[src/rtl/ieee_adder_arbiter_if.sv]
// ieee_adder_arbiter_if
//   Bundles the requester-side handshake, result return and adder-side
//   signals of ieee_adder_arbiter.
//   slave  : arbiter view (drives grants, results and adder operands)
//   master : client/adder view (drives requests and adder_c_in)
//   req_*        per-requester valid / op / operands, one-hot ready
//   res_*        one-hot result strobe, shared result word, owner index
//   adder_*      register-driven adder operands and returned outputC
//   in_flight_out count of issued but not yet returned operations
interface ieee_adder_arbiter_if #(
    parameter int NUM_REQ = 4,
    parameter int ID_W    = 2
);
    logic [NUM_REQ-1:0]    req_valid_in;
    logic [NUM_REQ-1:0]    req_ready_out;
    logic [NUM_REQ-1:0]    req_add_sub_in;
    logic [32*NUM_REQ-1:0] req_a_in;
    logic [32*NUM_REQ-1:0] req_b_in;
    logic [NUM_REQ-1:0]    res_valid_out;
    logic [31:0]           res_data_out;
    logic [ID_W-1:0]       res_id_out;
    logic                  adder_add_sub_out;
    logic [31:0]           adder_a_out;
    logic [31:0]           adder_b_out;
    logic [31:0]           adder_c_in;
    logic [3:0]            in_flight_out;

    modport slave (
        input  req_valid_in, req_add_sub_in, req_a_in, req_b_in, adder_c_in,
        output req_ready_out, res_valid_out, res_data_out, res_id_out,
               adder_add_sub_out, adder_a_out, adder_b_out, in_flight_out
    );

    modport master (
        output req_valid_in, req_add_sub_in, req_a_in, req_b_in, adder_c_in,
        input  req_ready_out, res_valid_out, res_data_out, res_id_out,
               adder_add_sub_out, adder_a_out, adder_b_out, in_flight_out
    );
endinterface

[src/rtl/ieee_adder_arbiter.sv]
// ieee_adder_arbiter
//   Round-robin arbiter sharing one external pipelined ieee_adder among
//   NUM_REQ requesters. One operation is granted per cycle; the granted
//   operands are registered onto the adder inputs and the requester index
//   travels down a tag pipeline so that the adder's outputC is returned
//   to its owner with a one-cycle res_valid_out pulse.
//   Ports:
//     clock_in    rising-edge clock
//     reset_n_in  asynchronous active-low reset
//     bus         ieee_adder_arbiter_if.slave (requests, results, adder)
module ieee_adder_arbiter #(
    parameter int NUM_REQ       = 4,
    parameter int ADDER_LATENCY = 4,
    parameter int ID_W          = 2
) (
    input  logic                 clock_in,
    input  logic                 reset_n_in,
    ieee_adder_arbiter_if.slave  bus
);
    localparam int L = ADDER_LATENCY;

    logic [ID_W-1:0] rr_ptr;
    logic            grant_vld;
    logic [ID_W-1:0] grant_idx;
    logic [ID_W:0]   cand_sum;
    logic [ID_W-1:0] cand;

    // The adder inputs change at the grant edge k and outputC is valid after
    // edge k+L, so the tag must be visible at the end of the chain during
    // the cycle following edge k+L. Stage 0 is loaded at edge k, hence L+1
    // entries, and the result register loads at edge k+L+1.
    logic [L:0]           vld_pipe;
    logic [L:0][ID_W-1:0] id_pipe;

    // Round-robin search starting at rr_ptr, wrapping modulo NUM_REQ.
    always_comb begin
        grant_vld = 1'b0;
        grant_idx = '0;
        cand_sum  = '0;
        cand      = '0;
        for (int i = 0; i < NUM_REQ; i++) begin
            cand_sum = {1'b0, rr_ptr} + (ID_W+1)'(i);
            if (cand_sum >= (ID_W+1)'(NUM_REQ))
                cand_sum = cand_sum - (ID_W+1)'(NUM_REQ);
            cand = cand_sum[ID_W-1:0];
            if (!grant_vld && bus.req_valid_in[cand]) begin
                grant_vld = 1'b1;
                grant_idx = cand;
            end
        end
    end

    assign bus.req_ready_out = grant_vld ? (NUM_REQ'(1) << grant_idx) : '0;

    // Issue side: operand registers, round-robin pointer.
    always_ff @(posedge clock_in or negedge reset_n_in) begin
        if (!reset_n_in) begin
            rr_ptr                <= '0;
            bus.adder_add_sub_out <= 1'b0;
            bus.adder_a_out       <= '0;
            bus.adder_b_out       <= '0;
        end else if (grant_vld) begin
            bus.adder_add_sub_out <= bus.req_add_sub_in[grant_idx];
            bus.adder_a_out       <= bus.req_a_in[32*grant_idx +: 32];
            bus.adder_b_out       <= bus.req_b_in[32*grant_idx +: 32];
            rr_ptr <= (grant_idx == ID_W'(NUM_REQ-1)) ? '0 : grant_idx + 1'b1;
        end
    end

    // Tag pipeline never stalls; a bubble is pushed on cycles without grant.
    always_ff @(posedge clock_in or negedge reset_n_in) begin
        if (!reset_n_in) begin
            vld_pipe <= '0;
            id_pipe  <= '0;
        end else begin
            vld_pipe <= {vld_pipe[L-1:0], grant_vld};
            id_pipe  <= {id_pipe[L-1:0], grant_idx};
        end
    end

    // Return side.
    always_ff @(posedge clock_in or negedge reset_n_in) begin
        if (!reset_n_in) begin
            bus.res_valid_out <= '0;
            bus.res_data_out  <= '0;
            bus.res_id_out    <= '0;
        end else if (vld_pipe[L]) begin
            bus.res_valid_out <= NUM_REQ'(1) << id_pipe[L];
            bus.res_data_out  <= bus.adder_c_in;
            bus.res_id_out    <= id_pipe[L];
        end else begin
            bus.res_valid_out <= '0;
        end
    end

    // Decrement at the same edge the result strobe is raised, so the count
    // peaks at L+1 under back-to-back traffic.
    always_ff @(posedge clock_in or negedge reset_n_in) begin
        if (!reset_n_in) begin
            bus.in_flight_out <= '0;
        end else begin
            case ({grant_vld, vld_pipe[L]})
                2'b10:   bus.in_flight_out <= bus.in_flight_out + 4'd1;
                2'b01:   bus.in_flight_out <= bus.in_flight_out - 4'd1;
                default: bus.in_flight_out <= bus.in_flight_out;
            endcase
        end
    end
endmodule

[src/flat_wrapper.sv]
// flat-port wrapper written by rule: the top's interface ports become plain ports
module ieee_adder_arbiter_flat 
#(
    parameter int NUM_REQ       = 4,
    parameter int ADDER_LATENCY = 4,
    parameter int ID_W          = 2
)
  (clock_in, reset_n_in, bus_req_valid_in, bus_req_add_sub_in, bus_req_a_in, bus_req_b_in, bus_adder_c_in, bus_req_ready_out, bus_res_valid_out, bus_res_data_out, bus_res_id_out, bus_adder_add_sub_out, bus_adder_a_out, bus_adder_b_out, bus_in_flight_out);
  ieee_adder_arbiter_if #(.NUM_REQ(NUM_REQ), .ID_W(ID_W)) bus_i ();
  input  logic clock_in;
  input  logic reset_n_in;
  input wire logic [$bits(bus_i.req_valid_in)-1:0] bus_req_valid_in;
  input wire logic [$bits(bus_i.req_add_sub_in)-1:0] bus_req_add_sub_in;
  input wire logic [$bits(bus_i.req_a_in)-1:0] bus_req_a_in;
  input wire logic [$bits(bus_i.req_b_in)-1:0] bus_req_b_in;
  input wire logic [$bits(bus_i.adder_c_in)-1:0] bus_adder_c_in;
  output wire logic [$bits(bus_i.req_ready_out)-1:0] bus_req_ready_out;
  output wire logic [$bits(bus_i.res_valid_out)-1:0] bus_res_valid_out;
  output wire logic [$bits(bus_i.res_data_out)-1:0] bus_res_data_out;
  output wire logic [$bits(bus_i.res_id_out)-1:0] bus_res_id_out;
  output wire logic [$bits(bus_i.adder_add_sub_out)-1:0] bus_adder_add_sub_out;
  output wire logic [$bits(bus_i.adder_a_out)-1:0] bus_adder_a_out;
  output wire logic [$bits(bus_i.adder_b_out)-1:0] bus_adder_b_out;
  output wire logic [$bits(bus_i.in_flight_out)-1:0] bus_in_flight_out;
  assign bus_i.req_valid_in = bus_req_valid_in;
  assign bus_i.req_add_sub_in = bus_req_add_sub_in;
  assign bus_i.req_a_in = bus_req_a_in;
  assign bus_i.req_b_in = bus_req_b_in;
  assign bus_i.adder_c_in = bus_adder_c_in;
  assign bus_req_ready_out = bus_i.req_ready_out;
  assign bus_res_valid_out = bus_i.res_valid_out;
  assign bus_res_data_out = bus_i.res_data_out;
  assign bus_res_id_out = bus_i.res_id_out;
  assign bus_adder_add_sub_out = bus_i.adder_add_sub_out;
  assign bus_adder_a_out = bus_i.adder_a_out;
  assign bus_adder_b_out = bus_i.adder_b_out;
  assign bus_in_flight_out = bus_i.in_flight_out;
  ieee_adder_arbiter #(.NUM_REQ(NUM_REQ), .ADDER_LATENCY(ADDER_LATENCY), .ID_W(ID_W)) u_core (.clock_in(clock_in), .reset_n_in(reset_n_in), .bus(bus_i));
endmodule
[config.mk]
export PLATFORM = ihp-sg13g2
export DESIGN_NAME = ieee_adder_arbiter_flat
export DESIGN_NICKNAME = d
export VERILOG_FILES = /design/src/rtl/ieee_adder_arbiter_if.sv /design/src/rtl/ieee_adder_arbiter.sv /design/src/flat_wrapper.sv
export SDC_FILE = /design/constraint.sdc
export NUM_CORES = 1
export LEC_CHECK = 0
export ABC_AREA = 1
export BUFFER_PORTS_ARGS = -buffer_cell sg13g2_buf_4
export CAP_MARGIN = 15
export CORE_MARGIN = 20
export CORE_UTILIZATION = 40
export CTS_CLUSTER_SIZE = 6
export DETAILED_ROUTE_END_ITERATION = 16
export GPL_ROUTABILITY_DRIVEN = 0
export GPL_TIMING_DRIVEN = 0
export PLACE_DENSITY = 0.81
export SYNTH_ARGS = -nofsm -noshare
export SYNTH_HDL_FRONTEND = slang
export SYNTH_SLANG_ARGS = --single-unit
[constraint.sdc]
create_clock -name clock_in -period 2.32 [get_ports clock_in]
set_input_delay 0.116 -clock clock_in [delete_from_list [all_inputs] [get_ports clock_in]]
set_output_delay 0.116 -clock clock_in [all_outputs]
set_load 0.02 [all_outputs]
==> impl_metrics.ini, run 1 <==
[outcome]
run_status = finished, violations left
violations = fanout limit

[global_route]
grt_max_degree = 17
grt_pass1_wl_um = 70680
track_usage_pct = 13.41
metal4_usage_pct = 0.7948
metal3_usage_pct = 20.45
grt_pass1_vias = 8647
metal2_usage_pct = 34.01
busiest_layer = Metal2
grt_antenna_before_repair = 0
overflow = 0

[floorplan]
dieArea_mm2 = 0.04853
initial_core_util_pct = 41.55
die_h_um = 220.3
die_w_um = 220.3
placementRows = 46
taps = 0
core_mm2 = 0.03130
pin_count = 409

[clock_network]
cts_buffers = 49
insertion_delay_ps = 380
cts_max_path_buffers = 3
cts.clk_slew.worst_paths_ps = 30
clock-sinks = 124
cts-htree-levels = 5
postCtsSetupBuffers = 0
cts_tree = done
cts-root-buf = buf_8

[logic_synthesis]
synthXorXnorAreaFrac_pct = 0.8930
synthDominantCellAreaShare_pct = 46.71
yosysUniqueCellTypes = 22
synth_area_leaders = dfrbpq_1 (47%), nand3_1 (14%), nor2b_1 (9.7%)
synth.mux.area_fraction_pct = 4.465
synth_compound_area_share_pct = 2.693
synth-simple-area-share_pct = 38.76
syn_area_mm2 = 0.01300
syn_area_per_cell_um2 = 14.83
yosysSeqAreaShare_pct = 46.71
synth_fp_nets = 1175
postSynthCellCount = 877
ys.flop_type = dfrbpq_1
ys_ff_latch = 124
synth_comb_area_leader = simple AND/OR/NAND/NOR gates
yosys-top-cells-count = nand3_1 (199), nor2b_1 (139), dfrbpq_1 (124), nor2_1 (111), nand2_1 (100)
yosys_warnings = 1
synth_most_common_cell = nand3_1
yosysTopAreaCell = dfrbpq_1

[sta]
grt_setup_unrepaired = no
drv_slew = 0
max_freq_mhz = 466.1
setup_violations = 0
slew_headroom_pct = 88.40
finalHoldViolations = 0
fin_crit_sh_pct = 92.48
period_minus_slack_ps = 2146
skew_ps = 12.94
tightest_slew_ps = 290.8
drv_fanout = 1
worst_slack_ps = 174.4

[worst_setup_path]
path_max_fanout = 8
reg2reg_depth = 19
cp-end-kind = register
crit_path_start = u_core.rr_ptr[0]
critPathArrivalTime_ps = 2390
r2r-start = u_core.rr_ptr[0]
cp.required_ps = 2560
worstReg2RegEnd = u_core.bus.adder_a_out[16]
rrSetupSlack_ps = 170
crit_type = reg -> reg
cp-start-kind = register

[cells_and_area]
finish.utilization_pct = 69.38
drive_above_1_share_pct = 36.38
area_growth_pct = 66.99
final_cells = 1457
fin_nets = 1753
antenna_cells = 0

[route]
route.metal3.wl_um = 21630
routedWlPerCell_um = 34.63
vias = 8474
routed_wl_um = 50450
drtIter0Drc = 464
drc = 0
wl_metal2_um = 26350
first_pass_iters = 4
ant_nets = 0
vias_per_cell = 5.816
route.metal4.wl_um = 2457

[place]
dp_hpwl_um = 39250
place_inst = 1371
place_ws_ps = -187.6
port_buffers = 408

[worst_hold_path]
hp-class = in -> reg
whs_path_depth = 4
hold_path_end = u_core.bus.adder_a_out[0]
worstHoldStart = bus_req_a_in[32]

[job]
maxCapViolCount = 0
-- flip-flops by register name, summed over array words and instances (netlist names) --
| register | count |
|---|---|
| u_core.bus.in_flight_out | 4 |
| u_core.bus.adder_b_out | 32 |
| u_core.rr_ptr | 2 |
| u_core.bus.adder_a_out | 32 |
| u_core.bus.res_valid_out | 4 |
| u_core.bus.adder_add_sub_out | 1 |
| u_core.bus.res_id_out | 2 |
| u_core.id_pipe | 10 |
| u_core.bus.res_data_out | 32 |
| u_core.vld_pipe | 5 |
-- per-layer routing --
layer | up-vias | share of wire [%]
Metal3 | 287 | 43
Metal1 | 4146 | -
Metal2 | 4038 | 52
Metal4 | 3 | 4.9
Metal5 | - | 0.044
-- worst max-delay path, stage by stage, from the launching register on --
cell and delay (ps):
dfrbpq_1 200, buf_8 90, buf_4 100, xnor2_1 150, nor2_2 80, nor2_2 90
nand2_1 80, nand3_1 50, nand2_2 60, buf_8 80, buf_4 100, nor2_2 140
buf_8 110, buf_2 170, buf_8 120, buf_2 130, nand2_1 100, nand3_1 60
nor2b_1 50, nor2_1 60
-- final cells by class --
type	count	area (µm²)
repair buffers	527	7160
multi-input cells	674	6113
clock buffers	49	1504
plain buffers	65	762.0
flip-flops and latches	124	6075
fillers	1417	9584
clock inverters	4	21.77
inverters	14	79.83
-- worst max-delay path by stage --
| stage | depth (start not counted) | slack (ps) | end |
|---|---|---|---|
| floorplan | 15 | 960 | u_core.bus.adder_b_out[19] |
| global placement | 12 | 660 | u_core.bus.adder_b_out[8] |
| detailed placement | 19 | -190 | u_core.bus.adder_b_out[22] |
| CTS | 15 | 30 | bus_req_ready_out[0] |
| global route | 15 | 20 | bus_req_ready_out[0] |
| finish | 19 | 170 | u_core.bus.adder_a_out[16] |
-- cell usage in the layout (no fill, tap or decap), types with 31 or more instances in the layout --
master,n
dlygate4sd3_1,33
buf_1,94
mux2_1,32
buf_2,34
nand3_1,199
buf_4,416
buf_8,48
nor2b_1,139
nand2_1,96
nand2b_1,36
a21oi_1,31
nor2_1,108
dfrbpq_1,124
-- metrics by stage --
| stage | TNS [ps] | hold WS (ps) | area (µm²) |
|---|---|---|---|
| 2_1_floorplan | 0 | 183.6 | 13000 |
| 3_3_place_gp | 0 | 183.7 | 18930 |
| 3_5_place_dp | -4729 | 184.2 | 19550 |
| 4_1_cts | 0 | 2.804 | 21630 |
| 5_1_grt | 0 | 9.550 | 21710 |
| 6_report | 0 | 31.38 | 21710 |
-- logic make-up (layout without fill, tap and decap cells) --
kind of cell / Yosys count / after routing
AOI/OAI and AO/OA: 38 / 38
xor gates and xnor gates: 8 / 8
buffers and inverters: 79 / 659
DFF: 124 / 124
muxes: 32 / 32
and+or+nand+nor: 596 / 596
-- timing repair --
action                                  CTS  global route
hold buffers                             32             1
gates resized for setup                  12            18
endpoints found under the setup margin   43            31
pin swaps                                 0             1
hold endpoints to repair                 32             1
Power of run 1 is not shown: default switching activity piles up to over one toggle a cycle in this logic, so the estimate is an artifact.
==> run 2, diff against run 1 <==
--- a/config.mk
+++ b/config.mk
@@ -5,16 +5,15 @@
 export SDC_FILE = /design/constraint.sdc
 export NUM_CORES = 1
 export LEC_CHECK = 0
-export ABC_AREA = 1
 export BUFFER_PORTS_ARGS = -buffer_cell sg13g2_buf_4
 export CAP_MARGIN = 15
 export CORE_MARGIN = 20
-export CORE_UTILIZATION = 40
+export CORE_UTILIZATION = 35
 export CTS_CLUSTER_SIZE = 6
 export DETAILED_ROUTE_END_ITERATION = 16
 export GPL_ROUTABILITY_DRIVEN = 0
 export GPL_TIMING_DRIVEN = 0
-export PLACE_DENSITY = 0.81
+export PLACE_DENSITY = 0.73
 export SYNTH_ARGS = -nofsm -noshare
 export SYNTH_HDL_FRONTEND = slang
 export SYNTH_SLANG_ARGS = --single-unit
==> run 2 against run 1 <==
The flow still finishes with violations (fanout limit). Worst hold slack worse by 13 ps. Global-route usage is 0.24 points lower. Worst setup slack worse by 18 ps.
==> impl_metrics.ini, run 2 <==
[logic_synthesis]
yosysTopAreaCell = dfrbpq_1
synth_most_common_cell = inv_1
postSynthCellCount = 823
syn_area_per_cell_um2 = 16.10
yosysSeqAreaShare_pct = 45.85
syn_area_mm2 = 0.01325
synthDominantCellAreaShare_pct = 45.85
ys.flop_type = dfrbpq_1
synth_fp_nets = 1121
synth_area_leaders = dfrbpq_1 (46%), a221oi_1 (7.2%), inv_1 (7.1%)
yosys_warnings = 1
ys_ff_latch = 124
yosysUniqueCellTypes = 25
yosys-top-cells-count = inv_1 (172), dfrbpq_1 (124), a21oi_1 (103), o21ai_1 (74), and3_1 (67)

[cells_and_area]
final_cells = 1488
layout_commonest_cell = buf_4
fin_nets = 1784
fillers = 1794
largest_registers = u_core.bus.adder_a_out x32, u_core.bus.adder_b_out x32, u_core.bus.res_data_out x32
layout_common_cells = buf_4 (411), inv_1 (176), dfrbpq_1 (124)
area_growth_pct = 74.82
antenna_cells = 0
drive_above_1_share_pct = 35.22

[floorplan]
die_h_um = 234.6
core_mm2 = 0.03674
initial_core_util_pct = 36.06
dieArea_mm2 = 0.05503
taps = 0
placementRows = 50
pin_count = 409
die_w_um = 234.6

[worst_hold_path]
whs_path_depth = 3
hp-class = in -> reg

[route]
routedWlPerCell_um = 37.59
drc = 0
first_pass_iters = 4
vias_per_cell = 5.915
routed_wl_um = 55940
ant_nets = 0
vias = 8802
drtIter0Drc = 494

[sta]
finalHoldViolations = 0
fin_hold_ws_ps = 18.60
tightest_slew_ps = 320.9
skew_ps = 12.26
grt_setup_unrepaired = no
max_freq_mhz = 462.2
fin_crit_sh_pct = 93.26
drv_fanout = 1
setup_violations = 0
slew_headroom_pct = 87.20
drv_slew = 0
period_minus_slack_ps = 2164

[worst_setup_path]
cp-start-kind = register
crit_path_start = u_core.rr_ptr[1]
worstReg2RegEnd = u_core.bus.adder_a_out[6]
rrSetupSlack_ps = 160
r2r-start = u_core.rr_ptr[1]
reg2reg_depth = 13
path_max_fanout = 8
crit_type = reg -> reg
cp-end-kind = register
crit_path_end = u_core.bus.adder_a_out[6]
critPathArrivalTime_ps = 2410
cp.required_ps = 2570

[power]
p_per_area_mw_per_mm2 = 479.7
vdd_drop_max_v = 0.01403
p_leak_uw = 1.106

[clock_network]
cts-root-buf = buf_8
cts_max_path_buffers = 3
cts_tree = done
cts_buffers = 49
cts.clk_slew.worst_paths_ps = 30
cts-htree-levels = 5
clock-sinks = 124
insertion_delay_ps = 370

[outcome]
violations = fanout limit
run_status = finished, violations left

[place]
dp_hpwl_um = 42330
place_inst = 1327
port_buffers = 407

[global_route]
track_usage_pct = 13.18
grt_pass1_vias = 9216
overflow = 0
grt_pass1_wl_um = 78840
grt_antenna_before_repair = 0
grt_max_degree = 17

[job]
maxCapViolCount = 0
[run 2: through the flow]
stage	setup slack (ps)	power (µW)	utilization, %	area, µm²	setup TNS, ps
after global routing	19.61	11570	63.05	23160	0
after CTS	53.85	11040	62.97	23140	0
final	156.5	11110	63.05	23160	0
after global placement	880.8	7658	52.14	19160	0
after floorplan	1175	5976	-	13250	0
after detailed placement	-27.82	7892	54.06	19860	-27.82
[run 2: worst min-delay path by stage]
| stage | startpoint | endpoint | slack, ps |
|---|---|---|---|
| finish | bus_req_b_in[123] | u_core.bus.adder_b_out[27] | 20 |
| global route | bus_req_b_in[113] | u_core.bus.adder_b_out[17] | 3 |
| CTS | bus_req_a_in[93] | u_core.bus.adder_a_out[29] | 1 |
| detailed placement | u_core.id_pipe[0] | u_core.id_pipe[2] | 180 |
| global placement | u_core.id_pipe[7] | u_core.id_pipe[9] | 180 |
| floorplan | u_core.id_pipe[0] | u_core.id_pipe[2] | 180 |
[run 2: where the power goes]
group	switching (µW)	internal (µW)
Combinational	2060	2020
Sequential	273	3830
Clock	890	2050
[run 2: cell families after synthesis]
group                     share of synthesized area [%]
and+or+nand+nor                                   8.272
muxes                                             4.656
DFF                                               45.85
buffers and inverters                             15.91
xor gates and xnor gates                         0.5478
AOI/OAI and AO/OA                                 24.76
[run 2: repair_timing]
| action | in CTS | in global routing |
|---|---|---|
| resized for setup | 1 | 4 |
| endpoints found under the setup margin | 2 | 2 |
| setup buffers | 0 | 0 |
| hold buffers | 107 | 1 |
| hold endpoints to repair | 80 | 1 |
[run 2: area by class of cell]
cell class              count  area [µm²]  share of cell area, %
flip-flops and latches    124        6075                  26.22
inverters                 174       950.7                  4.104
repair buffers            612        8388                  36.21
clock inverters             4       21.77                0.09399
plain buffers              83        1158                  4.997
clock buffers              49        1504                  6.493
multi-input cells         442        5068                  21.88
[run 2: metal layers]
metal   wire [µm]  vias to the layer above  track usage, %
Metal3      26930                      303           22.11
Metal2      26940                     4186           31.12
Metal4       2052                        4          0.4543
Metal5         15                        -               0
Metal1          -                     4309               -
[run 2: worst max-delay path, cell delays in order, from the launching register on]
cell,delay (ps)
dfrbpq_1,190
buf_8,80
buf_1,120
and2_1,100
a22oi_1,80
buf_2,110
buf_4,100
buf_1,230
buf_2,170
buf_1,190
a21oi_1,100
o21ai_1,100
a22oi_1,80
dlygate4sd3_1,400
Note: power is estimated with default switching activity, not from simulation.
==> run 3, diff against run 2 <==
--- a/config.mk
+++ b/config.mk
@@ -7,6 +7,7 @@
 export LEC_CHECK = 0
 export BUFFER_PORTS_ARGS = -buffer_cell sg13g2_buf_4
 export CAP_MARGIN = 15
+export CORE_ASPECT_RATIO = 1.1
 export CORE_MARGIN = 20
 export CORE_UTILIZATION = 35
 export CTS_CLUSTER_SIZE = 6
==> run 3 against run 2 <==
The run still ends with fanout limit unresolved. Clock power hardly changed. Count of clock-buffer cells in the layout stayed put. Fmax is 1.3% higher. Final area is 0.60% lower. Die area hardly changed. Wire length is 4.4% lower. Via count is 1.0% lower. Worst hold slack worse by 16 ps. Utilization is 1.0 points lower. Critical path depth is 1 lower. Clock skew is 1.3 ps lower. Register-to-register slack better by 110 ps. Highest routed layer unchanged.
==> impl_metrics.ini, run 3 (same netlist as run 2, synthesis figures left out) <==
[worst_setup_path]
crit_path_start = u_core.rr_ptr[1]
r2r-start = u_core.rr_ptr[1]
cp-start-kind = register
path_max_fanout = 8
crit_type = reg -> out
critPathArrivalTime_ps = 2020
cp.required_ps = 2200
cp-end-kind = output port
rrSetupSlack_ps = 270

[cells_and_area]
fin_nets = 1775
multi_input_area_mm2 = 0.005068
layout_commonest_cell = buf_4
antenna_cells = 0
fillers = 1808
layout_common_cells = buf_4 (411), inv_1 (176), dfrbpq_1 (124)
largest_registers = u_core.bus.adder_a_out x32, u_core.bus.adder_b_out x32, u_core.bus.res_data_out x32
drive_above_1_share_pct = 35.36
final-seq-area_mm2 = 0.006075
final_cells = 1479
area_growth_pct = 73.76

[floorplan]
placementRows = 53
initial_core_util_pct = 35.70
taps = 0
core_mm2 = 0.03712
pin_count = 409
die_h_um = 244.1
dieArea_mm2 = 0.05504
die_w_um = 225.5

[worst_hold_path]
worstHoldStart = bus_req_add_sub_in[3]
hp-class = in -> reg

[global_route]
grt_pass1_vias = 9176
track_usage_pct = 12.82
grt_antenna_before_repair = 0
overflow = 0
grt_max_degree = 17
grt_pass1_wl_um = 76590

[sta]
fin_hold_ws_ps = 2.621
max_freq_mhz = 468.2
fin_crit_sh_pct = 92.06
drv_slew = 0
finalHoldViolations = 0
drv_fanout = 1
setup_violations = 0
fin_tns_setup_ps = 0
period_minus_slack_ps = 2136
tightest_slew_ps = 460.4
slew_headroom_pct = 81.64
grt_setup_unrepaired = no
skew_ps = 10.96

[clock_network]
cts_tree = done
cts_buffers = 49
postCtsSetupBuffers = 0
cts.clk_slew.worst_paths_ps = 30
cts_max_path_buffers = 3
cts-htree-levels = 5
clock-sinks = 124
insertion_delay_ps = 370
cts-root-buf = buf_8

[route]
ant_nets = 0
vias_per_cell = 5.889
first_pass_iters = 4
drc = 0
vias = 8710
routedWlPerCell_um = 36.16
routed_wl_um = 53480
drtIter0Drc = 567

[power]
p_per_area_mw_per_mm2 = 477.4
p_leak_uw = 1.141
vdd_drop_max_v = 0.01716

[place]
place_inst = 1326
port_buffers = 407
dp_hpwl_um = 42020

[job]
maxCapViolCount = 0

[outcome]
violations = fanout limit
run_status = finished, violations left
[run 3: cell count changes in the layout (fill, tap and decap cells not counted), sizes merged]
| cell | change |
|---|---|
| dlygate4sd3 | -8 |
| buf | -1 |
[run 3: power breakdown]
part	switching (µW)	internal, µW	total (µW)
Sequential	260	3820	4080
Combinational	1990	1990	3980
Clock	879	2050	2930
[run 3: area by class of cell]
class,count,area share (%)
timing repair buffer,603,35.82
sequential,124,26.38
multi-input combinational,442,22.01
clock buffer,49,6.533
buffer,83,5.028
inverter,174,4.129
clock inverter,4,0.09456
[run 3: metrics by stage]
step | utilization, % | cell area (µm²) | total power [µW] | worst slack, ps
final | 62.03 | 23020 | 10990 | 184.1
after detailed placement | 53.49 | 19860 | 7870 | 126.8
after global placement | 51.61 | 19160 | 7645 | 958.8
after floorplan | - | 13250 | 5976 | 1175
after CTS | 61.96 | 23000 | 10970 | 62.68
after global routing | 62.03 | 23020 | 11470 | 51.82
[run 3: repair_timing]
action | CTS | global route
pin swaps | 0 | 0
hold endpoints to repair | 78 | 1
resized for setup | 1 | 3
setup endpoints to repair | 1 | 1
hold buffers | 99 | 1
[run 3: final timing paths]
check                                          endpoint  cells past startpoint
setup / recovery                   bus_req_ready_out[0]                     12
hold / removal             u_core.bus.adder_add_sub_out                      3
setup reg to reg             u_core.bus.adder_b_out[30]                     12
hold reg to reg                       u_core.id_pipe[3]                      0
max in group asynchronous     u_core.bus.adder_b_out[5]                      5
min in group asynchronous            u_core.vld_pipe[0]                      2
[run 3: routing by layer]
layer	up-vias	part of all wire [%]	wire, µm	track usage, %
Metal1	4307	-	-	-
Metal2	4118	47	25230	29.89
Metal3	282	49	26130	21.82
Metal4	3	3.9	2077	0.5105
Metal5	-	0.082	44	0
[run 3: critical path, cell delays in order (launching register included)]
cell and delay [ps]:
dfrbpq_1 200, buf_8 80, buf_1 140, nor2b_1 60
a221oi_1 120, buf_2 150, buf_16 90, buf_4 170
buf_16 110, buf_1 200, and2_1 160, nor3_1 50
buf_4 100
